`src/rtl/counter_sequencer_pkg.sv`:
```
// -----------------------------------------------------------------------------
// counter_seq_pkg
// Shared definitions for the counter sequencer slice:
//   - command opcode encodings carried on cmd_op
//   - controller state enumeration
//   - bit positions of the START command flags inside cmd_data
// -----------------------------------------------------------------------------
package counter_seq_pkg;

  // Command opcodes
  localparam logic [1:0] OP_SET_LIMIT    = 2'b00;
  localparam logic [1:0] OP_SET_PRESCALE = 2'b01;
  localparam logic [1:0] OP_START        = 2'b10;
  localparam logic [1:0] OP_STOP         = 2'b11;

  // Controller states
  typedef enum logic [1:0] {
    ST_IDLE = 2'b00,
    ST_RUN  = 2'b01,
    ST_DONE = 2'b10
  } state_t;

  // START flag positions within cmd_data
  localparam int START_ONE_SHOT_BIT = 0;
  localparam int START_CLEAR_BIT    = 1;

endpackage

```
`src/rtl/counter_sequencer_prescaler.sv`:
```
// -----------------------------------------------------------------------------
// tick_prescaler
// Divides the clock into a count-enable tick: while enabled, the internal
// counter runs 0..P and the tick fires on the cycle it reaches P, after which
// the counter returns to 0. One tick every P+1 enabled clocks.
// Ports:
//   clk, rst_n   clock, asynchronous active-low reset
//   i_prescale   divide value P
//   i_restart    force the counter back to 0 (START accepted)
//   i_enable     counter advances only while high; holds otherwise
//   o_tick       decoded from registered count and registered prescale
// -----------------------------------------------------------------------------
module tick_prescaler
  import counter_seq_pkg::*;
#(
  parameter int PRE_W = 8
) (
  input  logic             clk,
  input  logic             rst_n,
  input  logic [PRE_W-1:0] i_prescale,
  input  logic             i_restart,
  input  logic             i_enable,
  output logic             o_tick
);

  logic [PRE_W-1:0] r_pre_cnt;

  // >= rather than == so that lowering P below the current count ticks on
  // the very next cycle instead of running all the way round the modulus.
  assign o_tick = i_enable & (r_pre_cnt >= i_prescale);

  // Prescale counter: restart wins, then wrap on tick, then advance.
  always_ff @(posedge clk or negedge rst_n) begin
    if (!rst_n) begin
      r_pre_cnt <= {PRE_W{1'b0}};
    end else if (i_restart) begin
      r_pre_cnt <= {PRE_W{1'b0}};
    end else if (o_tick) begin
      r_pre_cnt <= {PRE_W{1'b0}};
    end else if (i_enable) begin
      r_pre_cnt <= r_pre_cnt + PRE_W'(1);
    end else begin
      r_pre_cnt <= r_pre_cnt;
    end
  end

endmodule

```
`src/rtl/counter_sequencer.sv`:
```
// -----------------------------------------------------------------------------
// counter_sequencer
// Command-driven controller for the up-counter datapath. Sequences start,
// stop and resume, applies a programmable prescaled count enable and a
// programmable terminal value, and reports wrap / one-shot completion.
// Ports:
//   clk, rst_n     clock, asynchronous active-low reset
//   i_cmd_valid    command present
//   o_cmd_ready    command accepted when valid & ready at posedge (low in DONE)
//   i_cmd_op       00 SET_LIMIT, 01 SET_PRESCALE, 10 START, 11 STOP
//   i_cmd_data     SET_*: value; START: bit0 one_shot, bit1 clear
//   o_count        current counter value
//   o_running      high while in RUN
//   o_wrap         1-cycle pulse on free-run terminal tick (count L->0)
//   o_done         1-cycle pulse on one-shot terminal tick
// -----------------------------------------------------------------------------
module counter_sequencer
  import counter_seq_pkg::*;
#(
  parameter int               WIDTH       = 8,
  parameter int               PRE_W       = 8,
  parameter logic [WIDTH-1:0] RESET_LIMIT = {WIDTH{1'b1}}
) (
  input  logic             clk,
  input  logic             rst_n,
  input  logic             i_cmd_valid,
  output logic             o_cmd_ready,
  input  logic [1:0]       i_cmd_op,
  input  logic [7:0]       i_cmd_data,
  output logic [WIDTH-1:0] o_count,
  output logic             o_running,
  output logic             o_wrap,
  output logic             o_done
);

  state_t           r_state;
  logic [WIDTH-1:0] r_count;
  logic [WIDTH-1:0] r_limit;
  logic [WIDTH-1:0] r_shadow_limit;
  logic [PRE_W-1:0] r_prescale;
  logic             r_one_shot;
  logic             r_running;
  logic             r_wrap;
  logic             r_done;
  logic             r_cmd_ready;

  logic             w_accept;
  logic             w_op_set_limit;
  logic             w_op_set_prescale;
  logic             w_op_start;
  logic             w_op_stop;
  logic             w_enable;
  logic             w_tick;
  logic [WIDTH-1:0] w_cmd_value;
  logic [WIDTH-1:0] w_shadow_next;

  assign w_accept          = i_cmd_valid & r_cmd_ready;
  assign w_op_set_limit    = w_accept & (i_cmd_op == OP_SET_LIMIT);
  assign w_op_set_prescale = w_accept & (i_cmd_op == OP_SET_PRESCALE);
  assign w_op_start        = w_accept & (i_cmd_op == OP_START);
  assign w_op_stop         = w_accept & (i_cmd_op == OP_STOP);
  assign w_cmd_value       = WIDTH'(i_cmd_data);

  // A STOP freezes the prescaler in the same cycle so pre_cnt holds.
  assign w_enable = (r_state == ST_RUN) & ~w_op_stop;

  // A SET_LIMIT landing on a wrap cycle is picked up by that same wrap.
  assign w_shadow_next = w_op_set_limit ? w_cmd_value : r_shadow_limit;

  tick_prescaler #(
    .PRE_W(PRE_W)
  ) u_prescaler (
    .clk       (clk),
    .rst_n     (rst_n),
    .i_prescale(r_prescale),
    .i_restart (w_op_start),
    .i_enable  (w_enable),
    .o_tick    (w_tick)
  );

  // Controller FSM with limit/shadow/prescale registers, count and event pulses.
  always_ff @(posedge clk or negedge rst_n) begin
    if (!rst_n) begin
      r_state        <= ST_IDLE;
      r_count        <= {WIDTH{1'b0}};
      r_limit        <= RESET_LIMIT;
      r_shadow_limit <= RESET_LIMIT;
      r_prescale     <= {PRE_W{1'b0}};
      r_one_shot     <= 1'b0;
      r_running      <= 1'b0;
      r_wrap         <= 1'b0;
      r_done         <= 1'b0;
      r_cmd_ready    <= 1'b1;
    end else begin
      r_wrap         <= 1'b0;
      r_done         <= 1'b0;
      r_shadow_limit <= w_shadow_next;
      if (w_op_set_prescale) begin
        r_prescale <= PRE_W'(i_cmd_data);
      end
      case (r_state)
        ST_IDLE, ST_RUN: begin
          r_cmd_ready <= 1'b1;
          if (w_op_set_limit && (r_state == ST_IDLE)) begin
            r_limit <= w_cmd_value;
          end
          if (w_op_start) begin
            // START and STOP win over a coincident tick; SET_* do not.
            r_state    <= ST_RUN;
            r_running  <= 1'b1;
            r_one_shot <= i_cmd_data[START_ONE_SHOT_BIT];
            if (i_cmd_data[START_CLEAR_BIT]) begin
              r_count <= {WIDTH{1'b0}};
            end
          end else if (w_op_stop) begin
            r_state   <= ST_IDLE;
            r_running <= 1'b0;
          end else if (w_tick) begin
            if (r_count != r_limit) begin
              // Also covers count above limit: rolls over 2**WIDTH-1 -> 0 silently.
              r_count <= r_count + WIDTH'(1);
            end else if (r_one_shot) begin
              r_done      <= 1'b1;
              r_state     <= ST_DONE;
              r_running   <= 1'b0;
              r_cmd_ready <= 1'b0;
            end else begin
              r_count <= {WIDTH{1'b0}};
              r_wrap  <= 1'b1;
              r_limit <= w_shadow_next;
            end
          end
        end
        ST_DONE: begin
          r_state     <= ST_IDLE;
          r_running   <= 1'b0;
          r_cmd_ready <= 1'b1;
        end
        default: begin
          r_state     <= ST_IDLE;
          r_running   <= 1'b0;
          r_cmd_ready <= 1'b1;
        end
      endcase
    end
  end

  assign o_cmd_ready = r_cmd_ready;
  assign o_count     = r_count;
  assign o_running   = r_running;
  assign o_wrap      = r_wrap;
  assign o_done      = r_done;

endmodule

```
`config.mk`:
```
export PLATFORM = ihp-sg13g2
export DESIGN_NAME = counter_sequencer
export DESIGN_NICKNAME = d
export VERILOG_FILES = /design/src/rtl/counter_sequencer_pkg.sv /design/src/rtl/counter_sequencer_prescaler.sv /design/src/rtl/counter_sequencer.sv
export SDC_FILE = /design/constraint.sdc
export NUM_CORES = 1
export LEC_CHECK = 0
export BUFFER_PORTS_ARGS = -buffer_cell sg13g2_buf_2
export CORE_MARGIN = 25
export CORE_UTILIZATION = 59
export CTS_CLUSTER_SIZE = 5
export DETAILED_ROUTE_END_ITERATION = 7
export PLACE_DENSITY_LB_ADDON = 0.08
export SLEW_MARGIN = 10
export SYNTH_ARGS = -nofsm -noshare
export SYNTH_HDL_FRONTEND = slang
export SYNTH_SLANG_ARGS = --single-unit
```
`constraint.sdc`:
```
create_clock -name clk -period 1.5 [get_ports clk]
set_input_delay 0.3 -clock clk [delete_from_list [all_inputs] [get_ports clk]]
set_output_delay 0.3 -clock clk [all_outputs]
set_load 0.05 [all_outputs]
```
## Word-level counts from Yosys, hierarchy flattened

Cells that the tools add are included.
Widths: inputs -> output; s select.

- Equal/unequal tests: 11
- Add/subtract/negate cells: 2
- Shifts and indexed selects: 0
- Reduce and logical (&&, ||, !) cells: 9
- Muxes and demuxes: 45
- Bitwise gates (word level): 8
- Div/mod/pow operators: 0
- $lt $le $gt $ge: 1
- Multiply operators: 0

Operators with widths:

| cell | number |
|---|---|
| $mux 8 | 16 |
| $mux 1 | 23 |
| $add 8x1->8 const B | 2 |
| $mux 2 | 6 |
| $ge 8x8->1 | 1 |
| $ne 4x3->1 const B | 2 |
| $ne 8x8->1 | 1 |
| $and 1x1->1 | 7 |
| $reduce_and 5->1 | 1 |
| $eq 2x1->1 const B | 2 |
| $eq 2x2->1 const B | 2 |
| $logic_not 2->1 | 2 |
| $ne 4x2->1 const B | 1 |
| $ne 3x1->1 const B | 1 |
| $reduce_and 3->1 | 1 |
| $reduce_bool 3->1 | 1 |
| $ne 2x1->1 const B | 1 |
| $ne 2x2->1 const B | 1 |
| $reduce_and 2->1 | 1 |
| $reduce_bool 2->1 | 1 |
| $reduce_or 2->1 | 1 |
| $logic_and 1x1->1 | 1 |
| $not 1->1 | 1 |

- Memories: 0
- Output and inout port bits: 12
- RAM bits: 0
- Bits in latches: 0
- Register bits after elaboration: 47
- Bits of input ports: 13
- Logic and storage cells: 87
- ROM bits: 0

## Depth between registers and ports, before layout

Gate-level depths: netlist (run 1).

- Depth in word-level cells: 9
- Mapped depth: 8
- Gate-level depth less buffers: 6

## By module

Synthesis (run 1) repeated with hierarchy kept, for this count alone.

- Cell total of the unflattened synthesis: 277
- Area, all modules: 4537.5 um2

Modules (own cells, without submodules):

| module | times used | sequential area each (um2) | area each (um2) | cells an instance |
|---|---|---|---|---|
| counter_sequencer | 1 | 1861.6 | 3436.2 | 198 |
| tick_prescaler | 1 | 391.9 | 1101.3 | 79 |

## Least setup slack after synthesis (run 1)

No wires, ideal clock.

- Kind: register -> register
- Start: register r_state[0]
- End: register r_count[0], in the netlist o_count[0]
- Data required time: 1.368 ns
- Arrival: 1.245 ns
- Slack: 0.123 ns
- Path buffers: 2
- Library setup time: 0.132 ns
- Clock period less this slack: 1.377 ns
- Cell stages (with the launch flop): 9
- Cell sequence: dfrbpq_1 > nand2b_1 > a21o_1 > or4_1 > o21ai_1 > buf_2 > buf_8 > nand4_1 > o21ai_1

- Longest elaborated chain between the ends: 5
- Elaborated cells on any way between the ends: 7
- Classes of those cells: eq/ne: 1; bitwise: 2; reduce/logical: 4

RTL lines:

| what | line | text |
|---|---|---|
| start, declared | counter_sequencer.sv:36 | `state_t r_state;` |
| start signal, assigned | counter_sequencer.sv:84 | `r_state <= ST_IDLE;` |
| start signal, assigned | counter_sequencer.sv:109 | `r_state <= ST_RUN;` |
| start signal, assigned | counter_sequencer.sv:116 | `r_state <= ST_IDLE;` |
| $eq 2x1->1 | counter_sequencer.sv:65, counter_sequencer.sv:101 |  |
| $and 1x1->1 | counter_sequencer.sv:65 | `assign w_enable = (r_state == ST_RUN) & ~w_op_stop;` |
| $and 1x1->1 | counter_sequencer_prescaler.sv:30 | `assign o_tick = i_enable & (r_pre_cnt >= i_prescale);` |
| $reduce_bool 2->1 (no source line) | n/a |  |
| $reduce_and 5->1 (no source line) (*) | n/a |  |
| end signal, assigned | counter_sequencer.sv:85 | `r_count <= {WIDTH{1'b0}};` |
| end signal, assigned | counter_sequencer.sv:113 | `r_count <= {WIDTH{1'b0}};` |
| end signal, assigned | counter_sequencer.sv:121 | `r_count <= r_count + WIDTH'(1);` |
| end, declared | counter_sequencer.sv:37 | `logic [WIDTH-1:0] r_count;` |

Every way passes the cells marked *; elsewhere a longest branch is shown, timed or not.
A chain may end at the register's enable or synchronous reset.

## Final worst setup path (run 1)

- Start: register r_state[0]
- End: register r_count[2], in the netlist o_count[2]

The elaborated chain is that of the path after synthesis.

==> flow_summary.toml, run 1 <==
[power_and_ir_drop]
comb_power_share = 0.164
power.switching_w = 0.0006527
seqPwrFrac = 0.672
p_int_w = 0.002348
p_leak_nw = 162.1
swShare = 0.2175
vdd_ir_drop_max_mv = 4.677
clockPowerShare = 0.164
power_density_nw_per_um2 = 604.0

[setup_path]
path_max_fanout = 7
critPathLaunchType = "register"
rr_endpoint = "o_count[2]"
r2r_cells = 8
cp-end-kind = "register"
path_class = "register to register"
r2r-start = "r_state[0]"
required_ns = 1.60
arrival_ns = 1.44
r2r_setup_slack_ns = 0.16

[sta]
fin_worst_skew_ns = 0.004655
rsz0062_at_grt = "false"
slew_headroom = 0.8599
setup_viol = 0
fin_crit_ns = 1.338
finalHoldViolCount = 0
drv_fanout = 0
fin_crit_sh = 0.8917
fmax_ghz = 0.7476
worst_pin_slew_ns = 0.3513
fin_setup_tns_ns = 0
finalWorstSetupSlack_ns = 0.1624
drv_slew = 0

[clock_network]
cts_tree = "built"
postCtsSetupRepairBufs = 0
cts_max_level = 3
cts.root.buffer_cell = "buf_4"
numCtsBuffers = 9
postCtsHoldBufs = 0
clock_sinks = 46
path_clk_slew_ns = 0.05
clk_latency_ns = 0.22
clk_path_buf_depth = 2

[global_routing]
grt_pass1_wl_um = 12290
grt_usage = 0.05949
grt_pass1_vias = 1995
gr-total-overflow = 0
grt_max_degree = 9
antenna_found_initial = 0

[yosys]
yosysWarnings = 1
syn_nets = 274
yosysMostFrequentCell = "dfrbpq_1"
synthTopCellsByArea = "dfrbpq_1, a221oi_1, nand2_1"
synth_mux_area_frac = 0.03683
synth-seq-cells = 46
synth_top_area_share = 0.5082
synth_cells = 261
synth_cell_types = 31
yosysTopAreaCell = "dfrbpq_1"
synthTopCellsByCount = "dfrbpq_1, nand2_1, o21ai_1"
synth-simple-area-share = 0.2361
synth-xor-area-share = 0.04910
syn_area_per_cell_um2 = 16.99
ys_seq_area_frac = 0.5082
synth_comb_area_leader = "simple AND/OR/NAND/NOR gates"
syn_area_um2 = 4434
synth_compound_area_frac = 0.1215
yosys_most_used_dff = "dfrbpq_1"

[drt]
drt_iter0_drc = 153
drtAntennaViolNets = 0
routed_wl_um = 7770
vias = 2008
post_drt_wl_per_cell_um = 24.28
viasPerCell = 6.275
dr.pass1.iters = 4
dr_wl_metal4_um = 236
wl_metal3_um = 3540
route.layer.metal2.wl_um = 3993
route.detailed.drc = 0

[min_path]
hold_depth = 2
hold_end = "r_limit[7]"
hp-class = "input pin to register"
min-delay-start = "i_cmd_data[7]"

[floorplan]
ios = 25
n_tap_cell = 0
rows = 22
initial_core_util = 0.6206
die_area_um2 = 18690
coreArea_um2 = 7145
die_y_um = 136.7
die_x_um = 136.7

[place]
gp_congestion = 0.4659
dp_hpwl_um = 6127
numPortBuffers = 24
post-place-ws_ns = 0.02636
place_inst = 309

[run]
max_cap_violations = 0

[layout]
num-nets-final = 333
drive_above_1_share = 0.1469
fin_cells = 320
final_util = 0.6953
areaGrowthSynthToFinish_pct = 12.03
diodes = 0

[outcome]
status = "finished clean"
[worst max-delay path, stage by stage, from the launching register on]
cell	delay, ns
dfrbpq_1	0.22
nand2b_1	0.09
a21o_1	0.13
or4_1	0.21
o21ai_1	0.13
buf_2	0.14
buf_2	0.13
a21oi_1	0.08
nand2b_1	0.10
[power by group through the flow]
stage	Sequential, W	Combinational, W	Clock (W)
floorplan	0.00208	0.000284	0
global placement	0.00203	0.000484	0
detailed placement	0.00204	0.000487	0
CTS	0.00202	0.000490	0.000502
global route	0.00203	0.000553	0.000547
finish	0.00202	0.000493	0.000492
[routing by layer]
layer | up-vias | track usage | share of wire
Metal5 | - | 0 | 0
Metal4 | 0 | 0 | 0.030
Metal3 | 47 | 0.09642 | 0.46
Metal2 | 891 | 0.1473 | 0.51
Metal1 | 1070 | - | -
[worst max path at each step]
stage           startpoint    endpoint  slack [ns]  cells past startpoint
6_report        r_state[0]  o_count[2]        0.16                      8
5_1_grt         o_count[4]  r_limit[2]        0.05                      7
4_1_cts         o_count[5]  r_limit[5]         0.1                      7
3_5_place_dp   i_cmd_op[0]  o_count[2]        0.03                      9
3_3_place_gp   i_cmd_op[0]  o_count[0]        0.08                      9
2_1_floorplan   r_state[0]  o_count[0]        0.12                      8
[timing repair]
item	CTS	global route
gates resized for setup	0	2
setup endpoints to repair	0	9
hold endpoints to repair	0	0
[final cells by class]
type,instances,area [um2]
clock buffers,9,130.6
clock inverters,2,10.89
fillers,344,2177
inverters,16,87.09
multi-input cells,187,1978
flip-flops and latches,46,2253
repair buffers,60,508.0
[stage by stage]
| step | area, um2 | power [W] | hold slack (ns) |
|---|---|---|---|
| 3_5_place_dp | 4814 | 0.002523 | 0.2869 |
| 3_3_place_gp | 4814 | 0.002518 | 0.2869 |
| 2_1_floorplan | 4434 | 0.002363 | 0.2709 |
| 6_report | 4968 | 0.003001 | 0.2534 |
| 5_1_grt | 4968 | 0.003131 | 0.2484 |
| 4_1_cts | 4955 | 0.003008 | 0.2502 |
[placed cells by master, fill, tap and decap left out, drive strengths merged, types with 8 or more instances in the layout]
| master | instances |
|---|---|
| and2 | 8 |
| nor4 | 11 |
| nand2 | 25 |
| a21oi | 10 |
| nor3 | 10 |
| nor2b | 9 |
| nand2b | 8 |
| nor2 | 19 |
| a221oi | 12 |
| mux2 | 9 |
| buf | 69 |
| inv | 18 |
| o21ai | 19 |
| dfrbpq | 46 |
| xnor2 | 12 |
[flip-flops by register name, summed over array words and instances, names as in the netlist, 2 cells and up]
name / cells
r_prescale: 8
r_state: 2
r_limit: 8
o_count: 8
u_prescaler.r_pre_cnt: 8
r_shadow_limit: 8
[cell families (layout without fill, tap and decap cells)]
family | count (synthesis) | in the layout
AND/OR/NAND/NOR | 113 | 113
AO/OA/AOI/OAI | 50 | 50
flip-flops | 46 | 46
buffers and inverters | 28 | 87
XOR/XNOR | 15 | 15
multiplexers | 9 | 9
No activity file was read; power rests on OpenSTA's default activity.
==> inputs of run 2 (changes only) <==
--- a/config.mk
+++ b/config.mk
@@ -6,8 +6,9 @@
 export NUM_CORES = 1
 export LEC_CHECK = 0
 export BUFFER_PORTS_ARGS = -buffer_cell sg13g2_buf_2
-export CORE_MARGIN = 25
-export CORE_UTILIZATION = 59
+export CELL_PAD_IN_SITES_DETAIL_PLACEMENT = 1
+export CELL_PAD_IN_SITES_GLOBAL_PLACEMENT = 1
+export CORE_UTILIZATION = 47
 export CTS_CLUSTER_SIZE = 5
 export DETAILED_ROUTE_END_ITERATION = 7
 export PLACE_DENSITY_LB_ADDON = 0.08
==> run 2 against run 1 <==
Global-route usage up 1.1 points. Sequential power hardly changed. Core utilization fell by 15 points. Critical endpoint is now r_limit[7].
==> flow_summary.toml, run 2 (same netlist as run 1, synthesis figures left out) <==
[global_routing]
antenna_found_initial = 0
gr-total-overflow = 0
grt_pass1_wl_um = 13710
grt_pass1_vias = 2159
grt_usage = 0.07088
grt_max_degree = 9

[sta]
slew_headroom = 0.9042
fin_setup_tns_ns = 0
drv_slew = 0
fin_crit_ns = 1.366
drv_fanout = 0
worst_pin_slew_ns = 0.2402
hold_slack_ns = 0.2468
fin_worst_skew_ns = 0.004486
setup_viol = 0
fmax_ghz = 0.7323
rsz0062_at_grt = "false"
finalHoldViolCount = 0
fin_crit_sh = 0.9104

[clock_network]
postCtsHoldBufs = 0
cts.root.buffer_cell = "buf_4"
cts_tree = "built"
clk_path_buf_depth = 2
clock_sinks = 46
clk_latency_ns = 0.23
path_clk_slew_ns = 0.05
cts_max_level = 3
numCtsBuffers = 9

[setup_path]
path_max_fanout = 6
r2r_cells = 7
r2r-start = "u_prescaler.r_pre_cnt[2]"
path_class = "register to register"
arrival_ns = 1.44
required_ns = 1.57
r2r_setup_slack_ns = 0.13
cp-end-kind = "register"
critPathLaunchType = "register"
rr_endpoint = "r_limit[7]"

[drt]
drt_iter0_drc = 138
routed_wl_um = 8548
vias = 2029
drtAntennaViolNets = 0
post_drt_wl_per_cell_um = 26.46
viasPerCell = 6.282
route.detailed.drc = 0
dr.pass1.iters = 4

[layout]
drive_above_1_share = 0.1517
areaGrowthSynthToFinish_pct = 13.09
mostFrequentLayoutCell = "dfrbpq_1"
diodes = 0
fin_cells = 323
final_util = 0.5501
num-nets-final = 336
layout_common_cells = "dfrbpq_1, buf_1, buf_2"

[floorplan]
ios = 25
coreArea_um2 = 9117
n_tap_cell = 0
die_x_um = 132.1
die_y_um = 132.1
rows = 25
initial_core_util = 0.4864
die_area_um2 = 17460

[power_and_ir_drop]
power.switching_w = 0.0006885
swShare = 0.2264
p_int_w = 0.002352
clockPowerShare = 0.166
power_density_nw_per_um2 = 606.4
comb_power_share = 0.169
seqPwrFrac = 0.665
total_power_w = 0.003041
p_leak_nw = 246.8
vdd_ir_drop_max_mv = 5.192

[place]
numPortBuffers = 24
place_inst = 310
dp_hpwl_um = 6708
gp_congestion = 0.4581

[min_path]
hold_end = "r_prescale[7]"
min-delay-start = "i_cmd_data[7]"
hold_depth = 3
hp-class = "input pin to register"

[run]
max_cap_violations = 0

[outcome]
status = "finished clean"
-- run 2: repair_timing --
action | in CTS | in global routing
setup endpoints to repair | 0 | 9
setup buffers | 0 | 2
resized for setup | 0 | 6
-- run 2: final cells by class --
cell class | instances | area, um2
fillers | 625 | 4102
flip-flops and latches | 46 | 2255
multi-input cells | 187 | 1992
repair buffers | 63 | 538.9
clock buffers | 9 | 130.6
inverters | 16 | 87.09
clock inverters | 2 | 10.89
-- run 2: worst max-delay path by stage --
stage / depth (start not counted) / start / endpoint
2_1_floorplan: 8 / r_state[0] / o_count[0]
3_3_place_gp: 8 / i_cmd_valid / r_limit[4]
3_5_place_dp: 9 / i_cmd_op[0] / o_count[0]
4_1_cts: 8 / r_state[0] / o_count[0]
5_1_grt: 7 / u_prescaler.r_pre_cnt[2] / r_limit[7]
6_report: 7 / u_prescaler.r_pre_cnt[2] / r_limit[7]
-- run 2: stage by stage --
stage,cell area (um2),setup slack (ns)
floorplan,4434,0.1227
global placement,4824,0.07589
detailed placement,4824,0.02849
CTS,4966,0.06091
global route,5015,0.005939
finish,5015,0.1344
-- run 2: layer usage --
| metal | vias to the layer above | track usage | routed length, um |
|---|---|---|---|
| Metal5 | - | 0 | 0 |
| Metal4 | 0 | 0 | 140 |
| Metal3 | 27 | 0.1088 | 3774 |
| Metal2 | 928 | 0.1842 | 4633 |
| Metal1 | 1074 | - | - |
-- run 2: critical path: stages (launching register included) --
cell      delay [ns]
dfrbpq_1        0.25
xor2_1          0.14
a221oi_1        0.05
a221oi_1        0.21
o21ai_1         0.11
buf_2           0.12
buf_1           0.13
a221oi_1        0.20
-- run 2: power by group through the flow --
stage	logic, W	registers [W]	clock network [W]
finish	0.000514	0.00202	0.000506
global route	0.000566	0.00204	0.000569
CTS	0.000502	0.00202	0.000519
detailed placement	0.000497	0.00205	0
global placement	0.000484	0.00204	0
floorplan	0.000284	0.00208	0
